Note: the PDK is modified. The flow below ran on ASAP7 with modified .lib files, in which the cells' delays, pin capacitances and power were randomly rescaled. The results are therefore not those of the original ASAP7. The other PDK files (.lef, .gds, wire RC) are unchanged.

File: src/rtl/fpu_seq_ctrl.sv
// Multi-cycle FPU sequencer: stalls decode for the selected unit latency, then strobes writeback.
// Optional stall-cycle counter port enabled with `define FPU_STALL_CNT_EN.
module fpu_seq_ctrl #(
    parameter int unsigned LAT_SHORT = 2,
    parameter int unsigned LAT_MUL   = 2,
    parameter int unsigned LAT_DIV   = 9,
    parameter int unsigned LAT_SQRT  = 9,
    parameter int unsigned RD_W      = 5
) (
    input  logic            clk,
    input  logic            rst_n,
    input  logic            issue_valid,
    input  logic            fpu_stall_op,
    input  logic [1:0]      fpu_class,
    input  logic [RD_W-1:0] rd,
    input  logic            flush,
    output logic            stall,
    output logic            fpu_start,
    output logic            busy,
    output logic            wb_valid,
    output logic [RD_W-1:0] wb_rd
`ifdef FPU_STALL_CNT_EN
    ,
    output logic [31:0]     stall_cycles
`endif
);

    localparam bit LAT_OK = (LAT_SHORT >= 1) && (LAT_SHORT <= 63) &&
                            (LAT_MUL   >= 1) && (LAT_MUL   <= 63) &&
                            (LAT_DIV   >= 1) && (LAT_DIV   <= 63) &&
                            (LAT_SQRT  >= 1) && (LAT_SQRT  <= 63);

    if (!LAT_OK) begin : g_lat_range
        $error("fpu_seq_ctrl: every latency parameter must be in 1..63");
    end

    typedef enum logic [1:0] {IDLE, BUSY, DONE} state_t;

    state_t          state, state_nx;
    logic [5:0]      cnt, cnt_nx, lat_sel;
    logic [RD_W-1:0] rd_q;
    logic            accept;

    always_comb begin
        lat_sel = 6'(LAT_SHORT);
        case (fpu_class)
            2'b00:   lat_sel = 6'(LAT_SHORT);
            2'b01:   lat_sel = 6'(LAT_MUL);
            2'b10:   lat_sel = 6'(LAT_DIV);
            default: lat_sel = 6'(LAT_SQRT);
        endcase
    end

    // A new op may start from IDLE or from the DONE cycle of the previous one.
    always_comb begin
        accept    = issue_valid & fpu_stall_op & ~flush & ((state == IDLE) | (state == DONE));
        state_nx  = state;
        cnt_nx    = cnt;
        fpu_start = accept;
        stall     = accept | (state == BUSY);
        case (state)
            IDLE, DONE: begin
                if (accept) begin
                    cnt_nx   = lat_sel - 6'd1;
                    state_nx = (lat_sel == 6'd1) ? DONE : BUSY;
                end else begin
                    state_nx = IDLE;
                end
            end
            BUSY: begin
                if (flush) begin
                    state_nx = IDLE;
                end else begin
                    cnt_nx = cnt - 6'd1;
                    if (cnt == 6'd1) state_nx = DONE;
                end
            end
            default: state_nx = IDLE;
        endcase
    end

    always_ff @(posedge clk or negedge rst_n) begin
        if (!rst_n) begin
            state    <= IDLE;
            cnt      <= '0;
            rd_q     <= '0;
            busy     <= 1'b0;
            wb_valid <= 1'b0;
            wb_rd    <= '0;
        end else begin
            state    <= state_nx;
            cnt      <= cnt_nx;
            busy     <= (state_nx == BUSY);
            wb_valid <= (state_nx == DONE);
            if (accept) rd_q <= rd;
            // A single-cycle op goes straight to DONE, so take rd directly.
            if (state_nx == DONE) wb_rd <= accept ? rd : rd_q;
        end
    end

`ifdef FPU_STALL_CNT_EN
    always_ff @(posedge clk or negedge rst_n) begin
        if (!rst_n) begin
            stall_cycles <= '0;
        end else if (stall && (stall_cycles != 32'hFFFF_FFFF)) begin
            stall_cycles <= stall_cycles + 32'd1;
        end
    end
`endif

endmodule

File: config.mk
export PLATFORM = asap7
export DESIGN_NAME = fpu_seq_ctrl
export DESIGN_NICKNAME = d
export VERILOG_FILES = /design/src/rtl/fpu_seq_ctrl.sv
export SDC_FILE = /design/constraint.sdc
export NUM_CORES = 1
export LEC_CHECK = 0
export BC_NLDM_LIB_FILES = /design/modified/asap7sc7p5t_AO_RVT_FF_nldm_211120.lib /design/modified/asap7sc7p5t_INVBUF_RVT_FF_nldm_220122.lib /design/modified/asap7sc7p5t_OA_RVT_FF_nldm_211120.lib /design/modified/asap7sc7p5t_SIMPLE_RVT_FF_nldm_211120.lib /design/modified/asap7sc7p5t_SEQ_RVT_FF_nldm_220123.lib
export BUFFER_PORTS_ARGS = -buffer_cell BUFx2_ASAP7_75t_R
export CORE_MARGIN = 1
export CORE_UTILIZATION = 55
export CORNER = BC
export CTS_CLUSTER_DIAMETER = 40
export DETAILED_ROUTE_END_ITERATION = 7
export GPL_TIMING_DRIVEN = 1
export PLACE_DENSITY = 0.77
export SYNTH_ARGS = -nofsm -noshare
export SYNTH_HDL_FRONTEND = slang
export SYNTH_SLANG_ARGS = --single-unit
File: constraint.sdc
# times in ps, capacitances in fF
create_clock -name clk -period 340 [get_ports clk]
set_clock_uncertainty 10 [all_clocks]
set_input_delay 34 -clock clk [delete_from_list [all_inputs] [get_ports clk]]
set_output_delay 34 -clock clk [all_outputs]
set_load 0.5 [all_outputs]
File: asap7_excerpts/config.mk
# From asap7/config.mk (excerpt)
# The design's config.mk overrides what is set with ?=.
export DONT_USE_CELLS          = *x1p*_ASAP7* *xp*_ASAP7*
export DONT_USE_CELLS          += SDF* ICG*
export MIN_ROUTING_LAYER       ?= M2
export MIN_CLK_ROUTING_LAYER   ?= M4
export MAX_ROUTING_LAYER       ?= M7
File: asap7_excerpts/tech.lef
# From asap7/lef/asap7_tech_1x_201209.lef (excerpt)
LAYER M1
  TYPE ROUTING ;
  DIRECTION VERTICAL ;
  PITCH 0.036 ;
  WIDTH 0.018 ;
END M1
LAYER M2
  TYPE ROUTING ;
  DIRECTION HORIZONTAL ;
  WIDTH 0.018 ;
  PITCH 0.045 0.036 ;
END M2
LAYER M3
  TYPE ROUTING ;
  DIRECTION VERTICAL ;
  PITCH 0.036 ;
  WIDTH 0.018 ;
END M3
LAYER M4
  TYPE ROUTING ;
  DIRECTION HORIZONTAL ;
  PITCH 0.048 ;
  WIDTH 0.024 ;
END M4
LAYER M5
  TYPE ROUTING ;
  DIRECTION VERTICAL ;
  PITCH 0.048 ;
  WIDTH 0.024 ;
END M5
LAYER M6
  TYPE ROUTING ;
  DIRECTION HORIZONTAL ;
  PITCH 0.064 ;
  WIDTH 0.032 ;
END M6
LAYER M7
  TYPE ROUTING ;
  DIRECTION VERTICAL ;
  PITCH 0.064 ;
  WIDTH 0.032 ;
  TYPE ROUTING ;
  DIRECTION VERTICAL ;
END M7
# From asap7/lef/asap7sc7p5t_28_R_1x_220121a.lef (excerpt)
SITE asap7sc7p5t
  CLASS CORE ;
  SIZE 0.054 BY 0.270 ;
END asap7sc7p5t
File: asap7_excerpts/setRC.tcl
# From asap7/setRC.tcl (excerpt)
# Resistance in kohm and capacitance in fF, per um of wire. Final timing uses extracted values instead.
set_layer_rc -layer M2 -resistance 4.62311E-02 -capacitance 1.84542E-01
set_layer_rc -layer M3 -resistance 3.63251E-02 -capacitance 1.53955E-01
set_layer_rc -layer M4 -resistance 2.03083E-02 -capacitance 1.89434E-01
set_layer_rc -layer M5 -resistance 1.93005E-02 -capacitance 1.71593E-01
set_layer_rc -layer M6 -resistance 1.18619E-02 -capacitance 1.76146E-01
set_layer_rc -layer M7 -resistance 1.25311E-02 -capacitance 1.47030E-01
set_wire_rc -signal -resistance 3.23151E-02 -capacitance 1.73323E-01
set_wire_rc -clock -resistance 5.13971E-02 -capacitance 1.44549E-01
File: asap7_excerpts/modified/cells.lib
/* modified .lib: these are not the original PDK's values */
/* An excerpt, not the whole library; the values are the modified ones that the flow read. Cells:
   for some kinds of gate, the type with the most instances after synthesis of run 1. Some cells of
   the worst setup path after layout of run 1 are included. Some of that path's arcs have their
   delay table, with only the index points near the path's slews and loads. Where several tables fit
   an arc's edges, the slowest sets its delay; tables that set no delay on this path are left out.
   Further tables are examples, with their first few index points only. All files have the units and
   conditions of the first. Other cells, attributes and tables are omitted. */
/* /design/modified/asap7sc7p5t_AO_RVT_FF_nldm_211120.lib (modified) */
library (asap7sc7p5t_AO_RVT_FF_nldm_211120) {
  delay_model : table_lookup;
  capacitive_load_unit (1,ff);
  leakage_power_unit : "1pW";
  time_unit : "1ps";
  voltage_unit : "1V";
  nom_voltage : 0.77;
  lu_table_template (delay_template_7x7_x1) {
    variable_1 : input_net_transition;
    variable_2 : total_output_net_capacitance;
  }
  power_lut_template (power_template_7x7_x1) {
    variable_1 : input_transition_time;
    variable_2 : total_output_net_capacitance;
  }
  cell (AO21x1_ASAP7_75t_R) {
    area : 0.08748;
    leakage_power () {
      value : 173.872;
    }
    pin (Y) {
      direction : output;
      function : "(A1 * A2) + (B)";
      max_capacitance : 46.08;
      timing () {
        related_pin : "B";
        timing_sense : positive_unate;
        timing_type : combinational;
        when : "(!A1 * A2)";
        cell_rise (delay_template_7x7_x1) {
          index_1 ("20, 40");
          index_2 ("0.72, 1.44, 2.88");
          values ( \
            "9.90684, 11.4335, 14.2518", \
            "11.9244, 13.4577, 16.2697" \
          );
        }
      }
      internal_power () {
        related_pin : "B";
        when : "(!A1 * !A2)";
        rise_power (power_template_7x7_x1) {
          index_1 ("5, 10");
          index_2 ("0.72, 1.44");
          values ( \
            "0.120826, 0.12651", \
            "0.115025, 0.119702" \
          );
        }
      }
    }
    pin (A1) {
      direction : input;
      capacitance : 0.607608;
    }
    pin (A2) {
      direction : input;
      capacitance : 0.62149;
    }
    pin (B) {
      direction : input;
      capacitance : 0.621774;
    }
  }
}
/* /design/modified/asap7sc7p5t_INVBUF_RVT_FF_nldm_220122.lib (modified) */
library (asap7sc7p5t_INVBUF_RVT_FF_nldm_211120) {
  lu_table_template (delay_template_7x7_x1) {
    variable_1 : input_net_transition;
    variable_2 : total_output_net_capacitance;
  }
  cell (BUFx12f_ASAP7_75t_R) {
    area : 0.26244;
    leakage_power () {
      value : 761.916;
    }
    pin (Y) {
      direction : output;
      function : "A";
      max_capacitance : 368.64;
    }
    pin (A) {
      direction : input;
      capacitance : 2.73184;
    }
  }
  cell (BUFx2_ASAP7_75t_R) {
    area : 0.0729;
    pin (Y) {
      direction : output;
      function : "A";
      max_capacitance : 92.16;
      timing () {
        related_pin : "A";
        timing_sense : positive_unate;
        timing_type : combinational;
        cell_rise (delay_template_7x7_x1) {
          index_1 ("5, 10");
          index_2 ("1.44, 2.88");
          values ( \
            "13.0897, 15.4487", \
            "14.6625, 17.0155" \
          );
        }
      }
    }
    pin (A) {
      direction : input;
      capacitance : 0.605894;
    }
  }
  cell (INVx1_ASAP7_75t_R) {
    area : 0.04374;
    leakage_power () {
      value : 46.315;
    }
    pin (Y) {
      direction : output;
      function : "!A";
      max_capacitance : 46.08;
    }
    pin (A) {
      direction : input;
      capacitance : 0.663205;
    }
  }
  cell (INVx4_ASAP7_75t_R) {
    area : 0.08748;
    pin (Y) {
      direction : output;
      function : "!A";
      max_capacitance : 184.32;
      timing () {
        related_pin : "A";
        timing_sense : negative_unate;
        timing_type : combinational;
        cell_fall (delay_template_7x7_x1) {
          index_1 ("20, 40");
          index_2 ("2.88, 5.76, 11.52");
          values ( \
            "5.41888, 7.55773, 10.8527", \
            "6.78029, 9.66971, 14.067" \
          );
        }
      }
    }
    pin (A) {
      direction : input;
      capacitance : 2.5155;
    }
  }
}
/* /design/modified/asap7sc7p5t_OA_RVT_FF_nldm_211120.lib (modified) */
library (asap7sc7p5t_OA_RVT_FF_nldm_211120) {
  lu_table_template (delay_template_7x7_x1) {
    variable_1 : input_net_transition;
    variable_2 : total_output_net_capacitance;
  }
  power_lut_template (power_template_7x7_x1) {
    variable_1 : input_transition_time;
    variable_2 : total_output_net_capacitance;
  }
  cell (OAI21x1_ASAP7_75t_R) {
    area : 0.11664;
    leakage_power () {
      value : 187.728;
    }
    pin (Y) {
      direction : output;
      function : "(!A1 * !A2) + (!B)";
      max_capacitance : 46.08;
      timing () {
        related_pin : "A1";
        timing_sense : negative_unate;
        timing_type : combinational;
        cell_rise (delay_template_7x7_x1) {
          index_1 ("5, 10");
          index_2 ("0.72, 1.44, 2.88");
          values ( \
            "5.79432, 7.25043, 10.0677", \
            "6.93844, 8.3717, 11.1976" \
          );
        }
      }
      internal_power () {
        related_pin : "B";
        when : "(!A1 * A2)";
        rise_power (power_template_7x7_x1) {
          index_1 ("5, 10, 20");
          index_2 ("0.72, 1.44");
          values ( \
            "0.67698, 0.69007", \
            "0.661297, 0.669196", \
            "0.661484, 0.667479" \
          );
        }
      }
    }
    pin (A1) {
      direction : input;
      capacitance : 1.43748;
    }
    pin (A2) {
      direction : input;
      capacitance : 1.25155;
    }
    pin (B) {
      direction : input;
      capacitance : 1.59951;
    }
  }
}
/* /design/modified/asap7sc7p5t_SIMPLE_RVT_FF_nldm_211120.lib (modified) */
library (asap7sc7p5t_SIMPLE_RVT_FF_nldm_250407) {
  lu_table_template (delay_template_7x7) {
    variable_1 : input_net_transition;
    variable_2 : total_output_net_capacitance;
  }
  cell (AND5x1_ASAP7_75t_R) {
    area : 0.11664;
    cell_leakage_power : 72.2584;
    leakage_power () {
      value : 72.2584;
    }
    pin (Y) {
      direction : output;
      function : "(A * B * C * D * E)";
      max_capacitance : 368.64;
      timing () {
        related_pin : "A";
        timing_sense : positive_unate;
        timing_type : combinational;
        cell_rise (delay_template_7x7) {
          index_1 ("5, 10");
          index_2 ("5.76, 11.52");
          values ( \
            "37.9154, 53.5298", \
            "39.0441, 54.6473" \
          );
        }
      }
    }
    pin (A) {
      direction : input;
      capacitance : 0.577097;
    }
    pin (B) {
      direction : input;
      capacitance : 0.53146;
    }
    pin (C) {
      direction : input;
      capacitance : 0.530019;
    }
    pin (D) {
      direction : input;
      capacitance : 0.52969;
    }
    pin (E) {
      direction : input;
      capacitance : 0.571613;
    }
  }
  cell (NAND2x1_ASAP7_75t_R) {
    area : 0.08748;
    cell_leakage_power : 92.0087;
    leakage_power () {
      value : 92.0087;
    }
    pin (Y) {
      direction : output;
      function : "(!A) + (!B)";
      max_capacitance : 46.08;
      timing () {
        related_pin : "A";
        timing_sense : negative_unate;
        timing_type : combinational;
        cell_rise (delay_template_7x7) {
          index_1 ("5, 10, 20");
          index_2 ("0.72, 1.44, 2.88");
          values ( \
            "7.21209, 9.0742, 12.6938", \
            "8.7364, 10.6096, 14.2539", \
            "11.4337, 13.6625, 17.4505" \
          );
        }
      }
    }
    pin (A) {
      direction : input;
      capacitance : 0.841604;
    }
    pin (B) {
      direction : input;
      capacitance : 0.842829;
    }
  }
  cell (NOR2x2_ASAP7_75t_R) {
    area : 0.1458;
    cell_leakage_power : 106.428;
    leakage_power () {
      value : 106.428;
    }
    pin (Y) {
      direction : output;
      function : "(!A * !B)";
      max_capacitance : 92.16;
      timing () {
        related_pin : "A";
        timing_sense : negative_unate;
        timing_type : combinational;
        cell_rise (delay_template_7x7) {
          index_1 ("5, 10");
          index_2 ("1.44, 2.88");
          values ( \
            "4.30271, 5.51748", \
            "5.05984, 6.31688" \
          );
        }
      }
    }
    pin (A) {
      direction : input;
      capacitance : 2.19264;
    }
    pin (B) {
      direction : input;
      capacitance : 2.31564;
    }
  }
  cell (OR4x2_ASAP7_75t_R) {
    area : 0.11664;
    cell_leakage_power : 236.226;
    leakage_power () {
      value : 236.226;
    }
    pin (Y) {
      direction : output;
      function : "(A) + (B) + (C) + (D)";
      max_capacitance : 92.16;
      timing () {
        related_pin : "D";
        timing_sense : positive_unate;
        timing_type : combinational;
        cell_fall (delay_template_7x7) {
          index_1 ("5, 10");
          index_2 ("5.76, 11.52, 23.04");
          values ( \
            "36.9174, 44.8178, 58.4466", \
            "37.655, 45.5548, 59.1917" \
          );
        }
      }
    }
    pin (A) {
      direction : input;
      capacitance : 0.709509;
    }
    pin (B) {
      direction : input;
      capacitance : 0.663088;
    }
    pin (C) {
      direction : input;
      capacitance : 0.660618;
    }
    pin (D) {
      direction : input;
      capacitance : 0.680092;
    }
  }
  cell (TIEHIx1_ASAP7_75t_R) {
    area : 0.04374;
    cell_leakage_power : 0.916737;
    leakage_power () {
      value : 0.916737;
    }
    pin (H) {
      direction : output;
      function : "1";
    }
  }
  cell (XNOR2x2_ASAP7_75t_R) {
    area : 0.16038;
    cell_leakage_power : 240.809;
    leakage_power () {
      value : 240.809;
    }
    pin (Y) {
      direction : output;
      function : "(A * B) + (!A * !B)";
      max_capacitance : 92.16;
      timing () {
        related_pin : "A";
        timing_sense : non_unate;
        timing_type : combinational;
        cell_rise (delay_template_7x7) {
          index_1 ("5, 10, 20");
          index_2 ("1.44, 2.88");
          values ( \
            "14.3074, 15.8719", \
            "15.1046, 16.6728", \
            "16.4999, 18.0661" \
          );
        }
      }
    }
    pin (A) {
      direction : input;
      capacitance : 0.941549;
    }
    pin (B) {
      direction : input;
      capacitance : 0.882476;
    }
  }
}
/* /design/modified/asap7sc7p5t_SEQ_RVT_FF_nldm_220123.lib (modified) */
library (asap7sc7p5t_SEQ_RVT_FF_nldm_220123) {
  lu_table_template (delay_template_7x7) {
    variable_1 : input_net_transition;
    variable_2 : total_output_net_capacitance;
  }
  power_lut_template (passive_power_template_7x1) {
    variable_1 : input_transition_time;
  }
  cell (DFFASRHQNx1_ASAP7_75t_R) {
    area : 0.37908;
    leakage_power () {
      value : 337.488;
    }
    pin (QN) {
      direction : output;
      function : "IQN";
      max_capacitance : 46.08;
      timing () {
        related_pin : "CLK";
        timing_sense : non_unate;
        timing_type : rising_edge;
        cell_rise (delay_template_7x7) {
          index_1 ("10, 20");
          index_2 ("5.76, 11.52, 23.04");
          values ( \
            "36.806, 47.366, 67.0253", \
            "38.5409, 49.0969, 68.7565" \
          );
        }
      }
    }
    pin (CLK) {
      direction : input;
      capacitance : 0.382396;
      internal_power () {
        when : "(!D * !RESETN * !SETN * !QN)";
        rise_power (passive_power_template_7x1) {
          index_1 ("5, 10, 20");
          values ( \
            "0.498405, 0.491193, 0.484208" \
          );
        }
      }
    }
    pin (D) {
      direction : input;
      capacitance : 0.473806;
    }
    pin (RESETN) {
      direction : input;
      capacitance : 0.610211;
    }
    pin (SETN) {
      direction : input;
      capacitance : 0.88499;
    }
    ff (IQN,IQNN) {
      clear : "!SETN";
      clocked_on : "CLK";
      next_state : "!D";
      preset : "!RESETN";
    }
  }
}
# results with the modified .lib
After elaboration in Yosys (flattened, before gate mapping) --
Index checks and enable logic that the tools add are counted.
Word-level totals: flip-flop bits (word level) 20, latch bits 0, RAM bits 0, bits in read-only memories 0, input port bits 12, output and inout bits 9, word-level logic and storage cells 39, memories 0
Cells by class: add/sub/neg operators 2, $mul 0, div/mod/pow operators 0, $lt $le $gt $ge 0, eq/ne operators 9, shift operators 0, multiplexer cells 10, bitwise operators 6, reductions and logical operators 6
Operators with widths (count):
- $eq 6x1->1 const B | 2
- $mux 6 | 2
- $pmux 6 s2 | 1
- $sub 6x1->6 const B | 2
- $mux 2 | 4
- $eq 2x1->1 const B | 3
- $mux 5 | 1
- $eq 2x2->1 const B | 2
- $logic_not 2->1 | 2
- $mux 4 | 1
- $ne 2x2->1 const B | 2
- $pmux 2 s2 | 1
- $reduce_or 2->1 | 2
- $and 1x1->1 | 3
- $reduce_and 3->1 | 1
- $or 1x1->1 | 2
- $reduce_bool 2->1 | 1
- $not 1->1 | 1

Longest topological paths before layout --
Gate-level depths: netlist of run 1.
depth in word-level cells 8, gate-level depth with buffers 6

Worst setup path after synthesis of run 1 --
No wires, ideal clock.
path type reg2out, from register busy (netlist name), to output port stall, arrival 110.2 ps, required time 296.0 ps, setup slack 185.8 ps, stages on the path, launching flop included 6, path buffers 1, cells stage by stage DFFASRHQNx1 > INVx4 > OR4x2 > INVx4 > BUFx12f > AO21x1
RTL lines:
- end: declaration | line 17 | output logic stall,

Use of the excerpt's cells after synthesis of run 1 --
Cells by type:
- DFFASRHQNx1 | count 18, total area 6.823 µm²
- INVx1 | count 18, total area 0.787 µm²
- AO21x1 | count 10, total area 0.875 µm²
- OAI21x1 | count 7, total area 0.816 µm²
- AND5x1 | count 4, total area 0.467 µm²
- XNOR2x2 | count 2, total area 0.321 µm²
- NOR2x2 | count 2, total area 0.292 µm²
- OR4x2 | count 2, total area 0.233 µm²
- INVx4 | count 2, total area 0.175 µm²
- NAND2x1 | count 2, total area 0.175 µm²
- BUFx12f | count 1, total area 0.262 µm²
- BUFx2 | count 1, total area 0.073 µm²
- TIEHIx1 | count 1, total area 0.044 µm²
- types not in the excerpt (14) | count 24, total area 2.814 µm²
- all cells | count 94, total area 14.157 µm²

Worst setup path after layout of run 1, arc by arc --
Extracted parasitics: loads include the wires, and delays are computed at the effective capacitance, not at the whole load.
Start of the path: path type reg2out, launch clock arrival 31.2 ps
Arc by arc:
- DFFASRHQNx1 | arc CLK->QN, edge in and out rise->rise, input wire delay 0.0 ps, input transition 17.8 ps, fanout 6, load capacitance 6.42 fF, cell delay 39.1 ps, output arrival 70.3 ps
- INVx4 | arc A->Y, edge in and out rise->fall, input wire delay 0.4 ps, input transition 31.2 ps, fanout 6, load capacitance 4.16 fF, cell delay 7.2 ps, output arrival 77.9 ps
- OR4x2 | arc D->Y, edge in and out fall->fall, input wire delay 0.1 ps, input transition 9.6 ps, fanout 7, load capacitance 8.30 fF, cell delay 40.7 ps, output arrival 118.7 ps
- INVx4 | arc A->Y, edge in and out fall->rise, input wire delay 0.9 ps, input transition 28.9 ps, fanout 12, load capacitance 13.08 fF, cell delay 13.9 ps, output arrival 133.5 ps
- AO21x1 | arc B->Y, edge in and out rise->rise, input wire delay 0.6 ps, input transition 21.3 ps, fanout 1, load capacitance 0.77 fF, cell delay 10.1 ps, output arrival 144.2 ps
- BUFx2 | arc A->Y, edge in and out rise->rise, input wire delay 0.1 ps, input transition 5.8 ps, fanout 1, load capacitance 0.66 fF, cell delay 12.1 ps, output arrival 156.4 ps
End of the path: arrival 156.4 ps, required time 296.0 ps, setup slack 139.6 ps

# results with the modified .lib
==> metrics.txt, run 1 <==
# TYPE chip_impl_metric gauge
chip_impl_metric{name="utilization",unit="%"} 70.0
chip_impl_metric{name="arrival_time_of_the_worst_setup_path",unit="ps"} 156
chip_impl_info{name="timing.hold.worst.class",value="in -> async"} 1
chip_impl_metric{name="post_cts.repair.setup_buffers",unit=""} 0
chip_impl_metric{name="core.rowCount",unit=""} 18
chip_impl_metric{name="number_of_warnings_printed_during_yosys_synthesis",unit=""} 1
chip_impl_metric{name="post_synth.cell_area_avg",unit="um2"} 0.151
chip_impl_metric{name="global_route.overflow_total",unit=""} 0
chip_impl_metric{name="cellPowerDensity",unit="mW/mm2"} 23300
chip_impl_metric{name="filler_cell_count",unit=""} 136
chip_impl_metric{name="final_gp_congestion",unit=""} 0.495
chip_impl_metric{name="synth_seq_cells",unit=""} 18
chip_impl_metric{name="dp.cells",unit=""} 163
chip_impl_info{name="layout.cells.most_common",value="BUFx2_ASAP7_75t_R"} 1
chip_impl_info{name="critical_path.reg2reg.endpoint",value="wb_rd[3]"} 1
chip_impl_metric{name="number_of_global_route_vias_before_repair",unit=""} 911
chip_impl_metric{name="cp_max_fo",unit=""} 12
chip_impl_info{name="critical_path.endpoint_type",value="output pin"} 1
chip_impl_metric{name="max_cap_viol",unit=""} 0
chip_impl_metric{name="first_pass_iters",unit=""} 2
chip_impl_metric{name="antennaDiodeCount",unit=""} 0
chip_impl_info{name="timing_worst_setup_path_type",value="reg -> out"} 1
chip_impl_info{name="tritoncts",value="built"} 1
chip_impl_metric{name="cts_made_buffers",unit=""} 3
chip_impl_metric{name="initial_utilization",unit="%"} 58.0
chip_impl_metric{name="cp_data_required_time",unit="ps"} 296
chip_impl_metric{name="via_count",unit=""} 972
chip_impl_metric{name="area_growth_syn_to_layout",unit="%"} 20.6
chip_impl_metric{name="drt_iter0_markers",unit=""} 22
chip_impl_metric{name="timing_hold_violations_final",unit=""} 0
chip_impl_metric{name="htreeDepth",unit=""} 1
chip_impl_info{name="status",value="complete, no violations"} 1
chip_impl_metric{name="die_h",unit="um"} 7.07
chip_impl_info{name="critPathLaunchType",value="register"} 1
chip_impl_metric{name="headroom_to_the_max_slew_limit",unit="%"} 79.5
chip_impl_metric{name="syn-instance-count",unit=""} 94
chip_impl_metric{name="route.detailed.wl_per_inst",unit="um"} 1.42
chip_impl_metric{name="postRouteWirelength",unit="um"} 235
chip_impl_metric{name="fin_crit",unit="ps"} 200
chip_impl_metric{name="tightestPinTransition",unit="ps"} 65.5
chip_impl_metric{name="core_area",unit="um2"} 24.4
chip_impl_metric{name="ioPinCount",unit=""} 21
chip_impl_metric{name="drive_gt1_share",unit="%"} 35.4
chip_impl_metric{name="synth.cell_area",unit="um2"} 14.2
chip_impl_metric{name="clock_buffer_depth",unit=""} 2
chip_impl_metric{name="cts.repair.resized",unit=""} 0
chip_impl_metric{name="grt_pass1_wl",unit="um"} 382
chip_impl_metric{name="final-instance-count-excl-fill",unit=""} 166
chip_impl_metric{name="finalNetCount",unit=""} 144
chip_impl_metric{name="setup_viol",unit=""} 0
chip_impl_info{name="rr_startpoint",value="busy"} 1
chip_impl_metric{name="setup.reg_to_reg.worst_slack",unit="ps"} 184
chip_impl_info{name="leading_cell_types_in_the_layout_fill_and_taps_excluded",value="BUFx2_ASAP7_75t_R (22), INVx1_ASAP7_75t_R (18), DFFASRHQNx1_ASAP7_75t_R (18), TIEHIx1_ASAP7_75t_R (18), AO21x1_ASAP7_75t_R (10)"} 1
chip_impl_metric{name="routed_via_density",unit=""} 5.86
chip_impl_info{name="grt_setup_unrepaired",value="false"} 1
chip_impl_metric{name="power.leakage",unit="nW"} 12.9
chip_impl_metric{name="ys_seq_area_share",unit="%"} 48.2
chip_impl_metric{name="drt.antenna.violating_nets",unit=""} 0
chip_impl_metric{name="io_buffers",unit=""} 19
chip_impl_metric{name="remaining_drc_errors",unit=""} 0
chip_impl_metric{name="worst_r2r_path_depth",unit=""} 5
chip_impl_metric{name="number_of_hold_buffers_added_after_cts",unit=""} 0
chip_impl_metric{name="die_area",unit="um2"} 50.0
chip_impl_metric{name="grt_start_max_net_pins",unit=""} 19
chip_impl_metric{name="final-max-slew-violation-count",unit=""} 0
chip_impl_metric{name="dpl.hpwl",unit="um"} 185
chip_impl_metric{name="cts_sinks",unit=""} 18
chip_impl_metric{name="vdd.ir_drop.worst",unit="mV"} 9.25
chip_impl_metric{name="grt.total_usage",unit="%"} 6.02
chip_impl_metric{name="insertion_delay",unit="ps"} 32
chip_impl_metric{name="count_of_cell_types_in_the_netlist",unit=""} 27
chip_impl_info{name="buffer_cell_driving_the_clock_tree_root",value="BUFx2_ASAP7_75t_R"} 1
chip_impl_metric{name="die_width",unit="um"} 7.07
chip_impl_metric{name="timing.fmax",unit="MHz"} 4990
chip_impl_metric{name="layout_worst_path_cycle_share",unit="%"} 59.0
chip_impl_metric{name="clkTransAtPathRegs",unit="ps"} 19
chip_impl_metric{name="setup-tns-final",unit="ps"} 0
through the flow:
stage                     hold WS [ps]  setup slack, ps  instance area (um2)  total power [mW]
final                             3.14              140                 17.1             0.399
after floorplan                   13.2              186                 14.9             0.341
after CTS                         4.22              140                 17.1             0.399
after global routing              3.60              135                 17.1             0.409
after detailed placement          20.1              167                 16.9             0.369
after global placement            19.6              169                 16.9             0.367
cell usage after synthesis:
cell type | instances | area share (%)
INVx4_ASAP7_75t_R | 2 | 1.2
TIEHIx1_ASAP7_75t_R | 1 | 0.31
NAND2x1_ASAP7_75t_R | 2 | 1.2
AND4x2_ASAP7_75t_R | 1 | 0.82
AO221x2_ASAP7_75t_R | 1 | 1.1
AND3x1_ASAP7_75t_R | 4 | 2.5
AO32x1_ASAP7_75t_R | 1 | 0.82
AND2x2_ASAP7_75t_R | 4 | 2.5
DFFASRHQNx1_ASAP7_75t_R | 18 | 48
OAI22x1_ASAP7_75t_R | 1 | 1.0
OAI21x1_ASAP7_75t_R | 7 | 5.8
OA21x2_ASAP7_75t_R | 2 | 1.4
INVx1_ASAP7_75t_R | 18 | 5.6
XOR2x2_ASAP7_75t_R | 1 | 1.1
BUFx6f_ASAP7_75t_R | 1 | 1.0
BUFx12f_ASAP7_75t_R | 1 | 1.9
OR3x2_ASAP7_75t_R | 2 | 1.4
NAND2x2_ASAP7_75t_R | 1 | 1.0
AND4x1_ASAP7_75t_R | 1 | 0.72
NOR2x2_ASAP7_75t_R | 2 | 2.1
OA31x2_ASAP7_75t_R | 2 | 3.1
OR2x2_ASAP7_75t_R | 2 | 1.2
BUFx2_ASAP7_75t_R | 1 | 0.51
AND5x1_ASAP7_75t_R | 4 | 3.3
AO21x1_ASAP7_75t_R | 10 | 6.2
OR4x2_ASAP7_75t_R | 2 | 1.6
XNOR2x2_ASAP7_75t_R | 2 | 2.3
layer usage:
metal	GRT usage (%)	vias up	wire [um]
M1	-	369	-
M2	12.3	517	78
M3	12.4	67	122
M4	2.25	19	21
M5	2.65	0	13
M6	0	0	0
M7	0	-	0
logic make-up after synthesis:
family | synth area share [%]
and+or+nand+nor | 18.4
AOI/OAI and AO/OA | 19.5
buffers and inverters | 10.2
DFF | 48.2
xor gates and xnor gates | 3.40
other | 0.309
worst max path at each step:
stage	startpoint	endpoint	slack, ps
floorplan	busy	stall	186
global placement	fpu_stall_op	stall	169
detailed placement	fpu_stall_op	stall	167
CTS	busy	stall	140
global route	busy	stall	135
finish	busy	stall	140
area by class of cell:
class | instances | area, um2 | share of cell area, %
Sequential cell | 18 | 6.82 | 40.0
Multi-Input combinational cell | 52 | 5.85 | 34.2
Timing Repair Buffer | 19 | 1.39 | 8.11
Tap cell | 36 | 1.05 | 6.15
Inverter | 20 | 0.962 | 5.64
Tie cell | 18 | 0.787 | 4.61
Clock buffer | 3 | 0.219 | 1.28
critical path: stages, from the launching register on:
cell and delay, ps:
DFFASRHQNx1_ASAP7_75t_R 39, INVx4_ASAP7_75t_R 7, OR4x2_ASAP7_75t_R 41, INVx4_ASAP7_75t_R 14
AO21x1_ASAP7_75t_R 10, BUFx2_ASAP7_75t_R 12
power breakdown:
| part | switching [mW] | internal (mW) |
|---|---|---|
| combinational | 0.0604 | 0.107 |
| sequential | 0.0277 | 0.171 |
| clock | 0.0195 | 0.0137 |
| total | 0.108 | 0.291 |
registers in the layout, indices dropped and copies added (netlist names):
name,flops
wb_rd,5
cnt,6
busy,1
state,1
rd_q,5
Note: power is estimated with default switching activity, not from simulation.
==> run 2, diff against run 1 <==
- CORE_UTILIZATION: 55 -> 54
- PLACE_DENSITY: 0.77 -> 0.76
- clock period: 340 -> 200 ps (I/O delays scaled with it)
# results with the modified .lib
==> metrics.txt, run 2 (synthesized netlist as in run 1, its figures left out) <==
# TYPE chip_impl_metric gauge
chip_impl_info{name="critical_path.endpoint_type",value="output pin"} 1
chip_impl_metric{name="cp_data_required_time",unit="ps"} 170
chip_impl_metric{name="comb_power_share",unit="%"} 42.3
chip_impl_metric{name="grt_start_max_net_pins",unit=""} 19
chip_impl_metric{name="dp.cells",unit=""} 163
chip_impl_metric{name="clkTransAtPathRegs",unit="ps"} 18
chip_impl_metric{name="timing.fmax",unit="MHz"} 5370
chip_impl_metric{name="timing_hold_violations_final",unit=""} 0
chip_impl_metric{name="cts.repair.resized",unit=""} 0
chip_impl_metric{name="drt_iter0_markers",unit=""} 5
chip_impl_metric{name="wl_m2",unit="um"} 78
chip_impl_metric{name="final-instance-count-excl-fill",unit=""} 168
chip_impl_metric{name="cp_max_fo",unit=""} 12
chip_impl_info{name="registers.top_by_ff_count",value="cnt"} 1
chip_impl_metric{name="grt_pass1_wl",unit="um"} 393
chip_impl_metric{name="final_gp_congestion",unit=""} 0.497
chip_impl_metric{name="final-max-slew-violation-count",unit=""} 0
chip_impl_info{name="timing.hold.worst.class",value="in -> async"} 1
chip_impl_info{name="crit_chain",value="INVx4, OR4x2, INVx4, AO21x1, BUFx2"} 1
chip_impl_metric{name="detailroute.wirelength.m4",unit="um"} 15
chip_impl_metric{name="number_of_global_route_vias_before_repair",unit=""} 958
chip_impl_metric{name="largest_reg_flops",unit=""} 6
chip_impl_metric{name="cellPowerDensity",unit="mW/mm2"} 39400
chip_impl_info{name="timing_worst_setup_path_type",value="reg -> out"} 1
chip_impl_metric{name="utilization",unit="%"} 69.8
chip_impl_metric{name="power.leakage",unit="nW"} 13.0
chip_impl_metric{name="dpl.hpwl",unit="um"} 182
chip_impl_metric{name="cp_num_buf_inv",unit=""} 3
chip_impl_metric{name="total_power",unit="mW"} 0.679
chip_impl_metric{name="vdd.ir_drop.worst",unit="mV"} 14.2
chip_impl_metric{name="ioPinCount",unit=""} 21
chip_impl_metric{name="cts_made_buffers",unit=""} 3
chip_impl_metric{name="remaining_drc_errors",unit=""} 0
chip_impl_metric{name="tightestPinTransition",unit="ps"} 65.1
chip_impl_info{name="grt_setup_unrepaired",value="false"} 1
chip_impl_metric{name="drive_gt1_share",unit="%"} 36.4
chip_impl_info{name="layout.cells.most_common",value="BUFx2_ASAP7_75t_R"} 1
chip_impl_metric{name="route.detailed.wl_per_inst",unit="um"} 1.38
chip_impl_metric{name="core_area",unit="um2"} 24.7
chip_impl_metric{name="sum_of_m3_wire_segment_lengths_after_detailed_routing",unit="um"} 120
chip_impl_metric{name="finalNetCount",unit=""} 146
chip_impl_metric{name="global_route.overflow_total",unit=""} 0
chip_impl_metric{name="fin_crit",unit="ps"} 186
chip_impl_metric{name="setup-tns-final",unit="ps"} 0
chip_impl_metric{name="clock_buffer_depth",unit=""} 2
chip_impl_metric{name="fin_hold_ws",unit="ps"} 0.882
chip_impl_metric{name="die_h",unit="um"} 7.12
chip_impl_metric{name="seqCellArea",unit="um2"} 6.82
chip_impl_metric{name="via_count",unit=""} 987
chip_impl_metric{name="layout_worst_path_cycle_share",unit="%"} 93.1
chip_impl_metric{name="io_buffers",unit=""} 19
chip_impl_metric{name="antennaDiodeCount",unit=""} 0
chip_impl_info{name="critPathTopFamily",value="simple AND/OR/NAND/NOR gates"} 1
chip_impl_metric{name="cts_sinks",unit=""} 18
chip_impl_metric{name="max_cap_viol",unit=""} 0
chip_impl_metric{name="postRouteWirelength",unit="um"} 232
chip_impl_metric{name="core.rowCount",unit=""} 18
chip_impl_metric{name="multi_input_area",unit="um2"} 5.85
chip_impl_metric{name="die_area",unit="um2"} 50.7
chip_impl_info{name="top_layer_used",value="M5"} 1
chip_impl_info{name="buffer_cell_driving_the_clock_tree_root",value="BUFx2_ASAP7_75t_R"} 1
chip_impl_metric{name="area_growth_syn_to_layout",unit="%"} 21.6
chip_impl_metric{name="final_critical_path_setup_slack",unit="ps"} 13.9
chip_impl_metric{name="routed_via_density",unit=""} 5.88
chip_impl_info{name="crit_path_top_delay_cell",value="OR4x2_ASAP7_75t_R"} 1
chip_impl_metric{name="grt.total_usage",unit="%"} 6.19
chip_impl_metric{name="htreeDepth",unit=""} 1
chip_impl_metric{name="setup_viol",unit=""} 0
chip_impl_metric{name="dpl-instance-area",unit="um2"} 16.9
chip_impl_info{name="status",value="complete, no violations"} 1
chip_impl_metric{name="first_pass_iters",unit=""} 3
chip_impl_metric{name="internal-power",unit="mW"} 0.495
chip_impl_info{name="top_regs",value="cnt: 6 flops, rd_q: 5 flops, wb_rd: 5 flops"} 1
chip_impl_info{name="tritoncts",value="built"} 1
chip_impl_metric{name="dp_worst_setup_slack",unit="ps"} 47.7
chip_impl_metric{name="setup.reg_to_reg.worst_slack",unit="ps"} 44
chip_impl_metric{name="net-switching-power",unit="mW"} 0.183
chip_impl_metric{name="share_clk_of_total_power",unit="%"} 8.2
chip_impl_metric{name="sequentialPowerShare",unit="%"} 49.5
chip_impl_metric{name="insertion_delay",unit="ps"} 31
chip_impl_metric{name="die_width",unit="um"} 7.12
chip_impl_info{name="leading_cell_types_in_the_layout_fill_and_taps_excluded",value="BUFx2_ASAP7_75t_R (24), INVx1_ASAP7_75t_R (18), DFFASRHQNx1_ASAP7_75t_R (18), TIEHIx1_ASAP7_75t_R (18), AO21x1_ASAP7_75t_R (10)"} 1
chip_impl_info{name="critical_path.most_common_cell",value="INVx4_ASAP7_75t_R"} 1
chip_impl_info{name="critPathLaunchType",value="register"} 1
chip_impl_metric{name="headroom_to_the_max_slew_limit",unit="%"} 79.6
chip_impl_metric{name="drt.antenna.violating_nets",unit=""} 0
chip_impl_metric{name="power.switching_fraction",unit="%"} 27.0
chip_impl_metric{name="initial_utilization",unit="%"} 57.4
chip_impl_metric{name="critical_path.max_stage_delay",unit="ps"} 40
chip_impl_metric{name="filler_cell_count",unit=""} 155
chip_impl_metric{name="final_design_area_no_fill",unit="um2"} 17.2
chip_impl_metric{name="arrival_time_of_the_worst_setup_path",unit="ps"} 156
run 2: changes by cell type in the layout (fill, tap and decap cells not counted), sizes merged:
cell  previous run  this run
BUF             22        24
run 2: path summary, 6_finish.rpt:
kind	start	end	cells past startpoint
hold reg to reg	cnt[1]	cnt[1]	1
min in group clk	flush	cnt[4]	3
setup reg to reg	busy	wb_rd[2]	5
hold / removal	rst_n	rd_q[1]	2
max in group asynchronous	rst_n	cnt[1]	2
setup / recovery	busy	stall	5
run 2: routing by layer:
layer	global-route usage [%]	vias to the layer above
M2	12.1	545
M4	2.00	21
M6	0	0
M5	3.84	0
M7	0	-
M1	-	373
M3	12.5	48
run 2: area by class of cell:
cell class                 count  area share (%)
multi-input combinational     52            34.0
sequential                    18            39.6
timing repair buffer          21            8.89
tap                           36            6.10
tie                           18            4.57
inverter                      20            5.59
clock buffer                   3            1.27
run 2: power by group through the flow:
| stage | Clock (mW) | Sequential [mW] | Combinational (mW) |
|---|---|---|---|
| detailed placement | 0 | 0.342 | 0.286 |
| finish | 0.0557 | 0.336 | 0.287 |
| CTS | 0.0576 | 0.336 | 0.287 |
| floorplan | 0 | 0.336 | 0.243 |
| global route | 0.0621 | 0.339 | 0.297 |
| global placement | 0 | 0.341 | 0.283 |
run 2: worst reg2reg max path, delay by kind of cell (launching register included):
| family | cells | stage delay [ps] |
|---|---|---|
| AO/OA/AOI/OAI | 1 | 15 |
| buffers and inverters | 2 | 23 |
| flip-flops | 1 | 39 |
| AND/OR/NAND/NOR | 2 | 61 |
run 2: what timing repair did:
| item | 4_1_cts | 5_1_grt |
|---|---|---|
| hold endpoints to repair | 20 | 0 |
| hold buffers | 2 | 0 |
| setup buffers | 0 | 0 |
| setup endpoints to repair | 0 | 0 |
==> run 3, diff against run 2 <==
- BUFFER_PORTS_ARGS: -buffer_cell BUFx2_ASAP7_75t_R -> -buffer_cell BUFx4_ASAP7_75t_R
# results with the modified .lib
==> metrics.txt, run 3 (synthesized netlist as in run 1, its figures left out) <==
# TYPE chip_impl_metric gauge
chip_impl_metric{name="largest_reg_flops",unit=""} 6
chip_impl_metric{name="via_count",unit=""} 1015
chip_impl_metric{name="grt_start_max_net_pins",unit=""} 19
chip_impl_metric{name="dpl.hpwl",unit="um"} 187
chip_impl_metric{name="timing_hold_violations_final",unit=""} 0
chip_impl_metric{name="setup-tns-final",unit="ps"} 0
chip_impl_metric{name="arrival_time_of_the_worst_setup_path",unit="ps"} 163
chip_impl_metric{name="timing.fmax",unit="MHz"} 5170
chip_impl_info{name="status",value="complete, no violations"} 1
chip_impl_metric{name="vdd.ir_drop.worst",unit="mV"} 15.3
chip_impl_metric{name="core_area",unit="um2"} 24.7
chip_impl_metric{name="remaining_drc_errors",unit=""} 0
chip_impl_info{name="critPathLaunchType",value="register"} 1
chip_impl_info{name="critical_path.reg2reg.endpoint",value="wb_rd[3]"} 1
chip_impl_metric{name="dp_worst_setup_slack",unit="ps"} 42.8
chip_impl_metric{name="cp_data_required_time",unit="ps"} 170
chip_impl_metric{name="utilization",unit="%"} 73.2
chip_impl_metric{name="tightestPinTransition",unit="ps"} 67.9
chip_impl_metric{name="headroom_to_the_max_slew_limit",unit="%"} 78.8
chip_impl_metric{name="detailroute.wirelength.m4",unit="um"} 22
chip_impl_metric{name="layout_worst_path_cycle_share",unit="%"} 96.7
chip_impl_info{name="hold_path_sink",value="busy"} 1
chip_impl_metric{name="die_width",unit="um"} 7.12
chip_impl_info{name="tritoncts",value="built"} 1
chip_impl_info{name="registers.top_by_ff_count",value="cnt"} 1
chip_impl_metric{name="dpl-instance-area",unit="um2"} 17.4
chip_impl_metric{name="clkTransAtPathRegs",unit="ps"} 20
chip_impl_info{name="rr_startpoint",value="busy"} 1
chip_impl_metric{name="first_pass_iters",unit=""} 2
chip_impl_metric{name="initial_utilization",unit="%"} 57.4
chip_impl_info{name="top_regs",value="cnt: 6 flops, rd_q: 5 flops, wb_rd: 5 flops"} 1
chip_impl_metric{name="cts_made_buffers",unit=""} 3
chip_impl_metric{name="area_growth_syn_to_layout",unit="%"} 27.5
chip_impl_metric{name="wl_m2",unit="um"} 78
chip_impl_metric{name="number_of_global_route_vias_before_repair",unit=""} 990
chip_impl_metric{name="ioPinCount",unit=""} 21
chip_impl_metric{name="final_design_area_no_fill",unit="um2"} 18.1
chip_impl_info{name="crit_chain",value="INVx4, OR4x2, INVx4, AO21x1, BUFx4"} 1
chip_impl_metric{name="final_critical_path_setup_slack",unit="ps"} 6.58
chip_impl_info{name="layout.cells.most_common",value="BUFx4_ASAP7_75t_R"} 1
chip_impl_metric{name="htreeDepth",unit=""} 1
chip_impl_metric{name="fin_hold_ws",unit="ps"} 6.94
chip_impl_info{name="timing.hold.worst.class",value="in -> reg"} 1
chip_impl_metric{name="drt.antenna.violating_nets",unit=""} 0
chip_impl_metric{name="finalNetCount",unit=""} 148
chip_impl_info{name="grt_setup_unrepaired",value="false"} 1
chip_impl_info{name="crit_path_top_delay_cell",value="OR4x2_ASAP7_75t_R"} 1
chip_impl_metric{name="grt_pass1_wl",unit="um"} 438
chip_impl_info{name="critical_path.most_common_cell",value="INVx4_ASAP7_75t_R"} 1
chip_impl_metric{name="setup_viol",unit=""} 0
chip_impl_metric{name="critical_path.max_stage_delay",unit="ps"} 41
chip_impl_metric{name="clock_buffer_depth",unit=""} 2
chip_impl_info{name="leading_cell_types_in_the_layout_fill_and_taps_excluded",value="BUFx4_ASAP7_75t_R (19), INVx1_ASAP7_75t_R (18), DFFASRHQNx1_ASAP7_75t_R (18), TIEHIx1_ASAP7_75t_R (18), AO21x1_ASAP7_75t_R (10)"} 1
chip_impl_metric{name="cts.repair.resized",unit=""} 0
chip_impl_metric{name="io_buffers",unit=""} 19
chip_impl_metric{name="final_gp_congestion",unit=""} 0.492
chip_impl_metric{name="final-max-slew-violation-count",unit=""} 0
chip_impl_metric{name="postRouteWirelength",unit="um"} 260
chip_impl_metric{name="worst_r2r_path_depth",unit=""} 5
chip_impl_metric{name="insertion_delay",unit="ps"} 33
chip_impl_metric{name="setup.reg_to_reg.worst_slack",unit="ps"} 46
chip_impl_info{name="timing.hold.worst.start",value="flush"} 1
chip_impl_metric{name="sum_of_m3_wire_segment_lengths_after_detailed_routing",unit="um"} 140
chip_impl_metric{name="core.rowCount",unit=""} 18
chip_impl_metric{name="power.leakage",unit="nW"} 14.3
chip_impl_metric{name="drive_gt1_share",unit="%"} 37.8
chip_impl_metric{name="die_area",unit="um2"} 50.7
chip_impl_metric{name="max_cap_viol",unit=""} 0
chip_impl_metric{name="worstHoldPathCells",unit=""} 3
chip_impl_metric{name="antennaDiodeCount",unit=""} 0
chip_impl_metric{name="die_h",unit="um"} 7.12
chip_impl_metric{name="fin_crit",unit="ps"} 193
chip_impl_metric{name="drt_iter0_markers",unit=""} 24
chip_impl_info{name="top_layer_used",value="M5"} 1
chip_impl_metric{name="cts_sinks",unit=""} 18
chip_impl_metric{name="cellPowerDensity",unit="mW/mm2"} 40100
chip_impl_metric{name="global_route.overflow_total",unit=""} 0
chip_impl_metric{name="cp_max_fo",unit=""} 12
chip_impl_info{name="critical_path.endpoint_type",value="output pin"} 1
chip_impl_metric{name="route.detailed.wl_per_inst",unit="um"} 1.52
chip_impl_info{name="buffer_cell_driving_the_clock_tree_root",value="BUFx2_ASAP7_75t_R"} 1
chip_impl_info{name="timing_worst_setup_path_type",value="reg -> out"} 1
chip_impl_metric{name="grt.total_usage",unit="%"} 7.14
chip_impl_metric{name="routed_via_density",unit=""} 5.94
[run 3: layout make-up]
cell class                 instances  area (um2)
multi-input combinational         52        5.85
tie                               18       0.787
inverter                          20       0.962
sequential                        18        6.82
timing repair buffer              23        2.25
fill                             130        6.62
clock buffer                       4       0.335
tap                               36        1.05
[run 3: layer usage]
metal	GRT usage (%)	vias up
M5	4.69	0
M6	0	0
M4	1.84	21
M3	15.0	74
M7	0	-
M2	13.3	542
M1	-	378
[run 3: metrics by stage]
stage / cells / total power, mW
2_1_floorplan: 111 / 0.579
3_3_place_gp: 163 / 0.644
3_5_place_dp: 163 / 0.649
4_1_cts: 170 / 0.724
5_1_grt: 171 / 0.745
6_report: 171 / 0.724
[run 3: worst max-delay path: cells and delay by family, from the launching register on]
kind	cells	cell delay [ps]
AO/OA/AOI/OAI	1	11
buffers and inverters	3	37
flip-flops	1	36
AND/OR/NAND/NOR	1	41
[run 3: worst max-delay path by stage]
| stage | to | startpoint | cells after the start | slack [ps] |
|---|---|---|---|---|
| 2_1_floorplan | stall | busy | 5 | 60 |
| 3_3_place_gp | stall | busy | 5 | 45 |
| 3_5_place_dp | stall | busy | 5 | 43 |
| 4_1_cts | stall | busy | 5 | 5 |
| 5_1_grt | stall | busy | 5 | 1 |
| 6_report | stall | busy | 5 | 7 |
[run 3: power breakdown]
part / internal, mW / switching, mW
clock network: 0.0398 / 0.0374
logic: 0.203 / 0.107
registers: 0.290 / 0.0467
[run 3: what timing repair did]
action                                  4_1_cts  5_1_grt
hold buffers                                  3        0
setup buffers                                 0        1
endpoints found under the setup margin        0        1
endpoints found under the hold margin        20        0
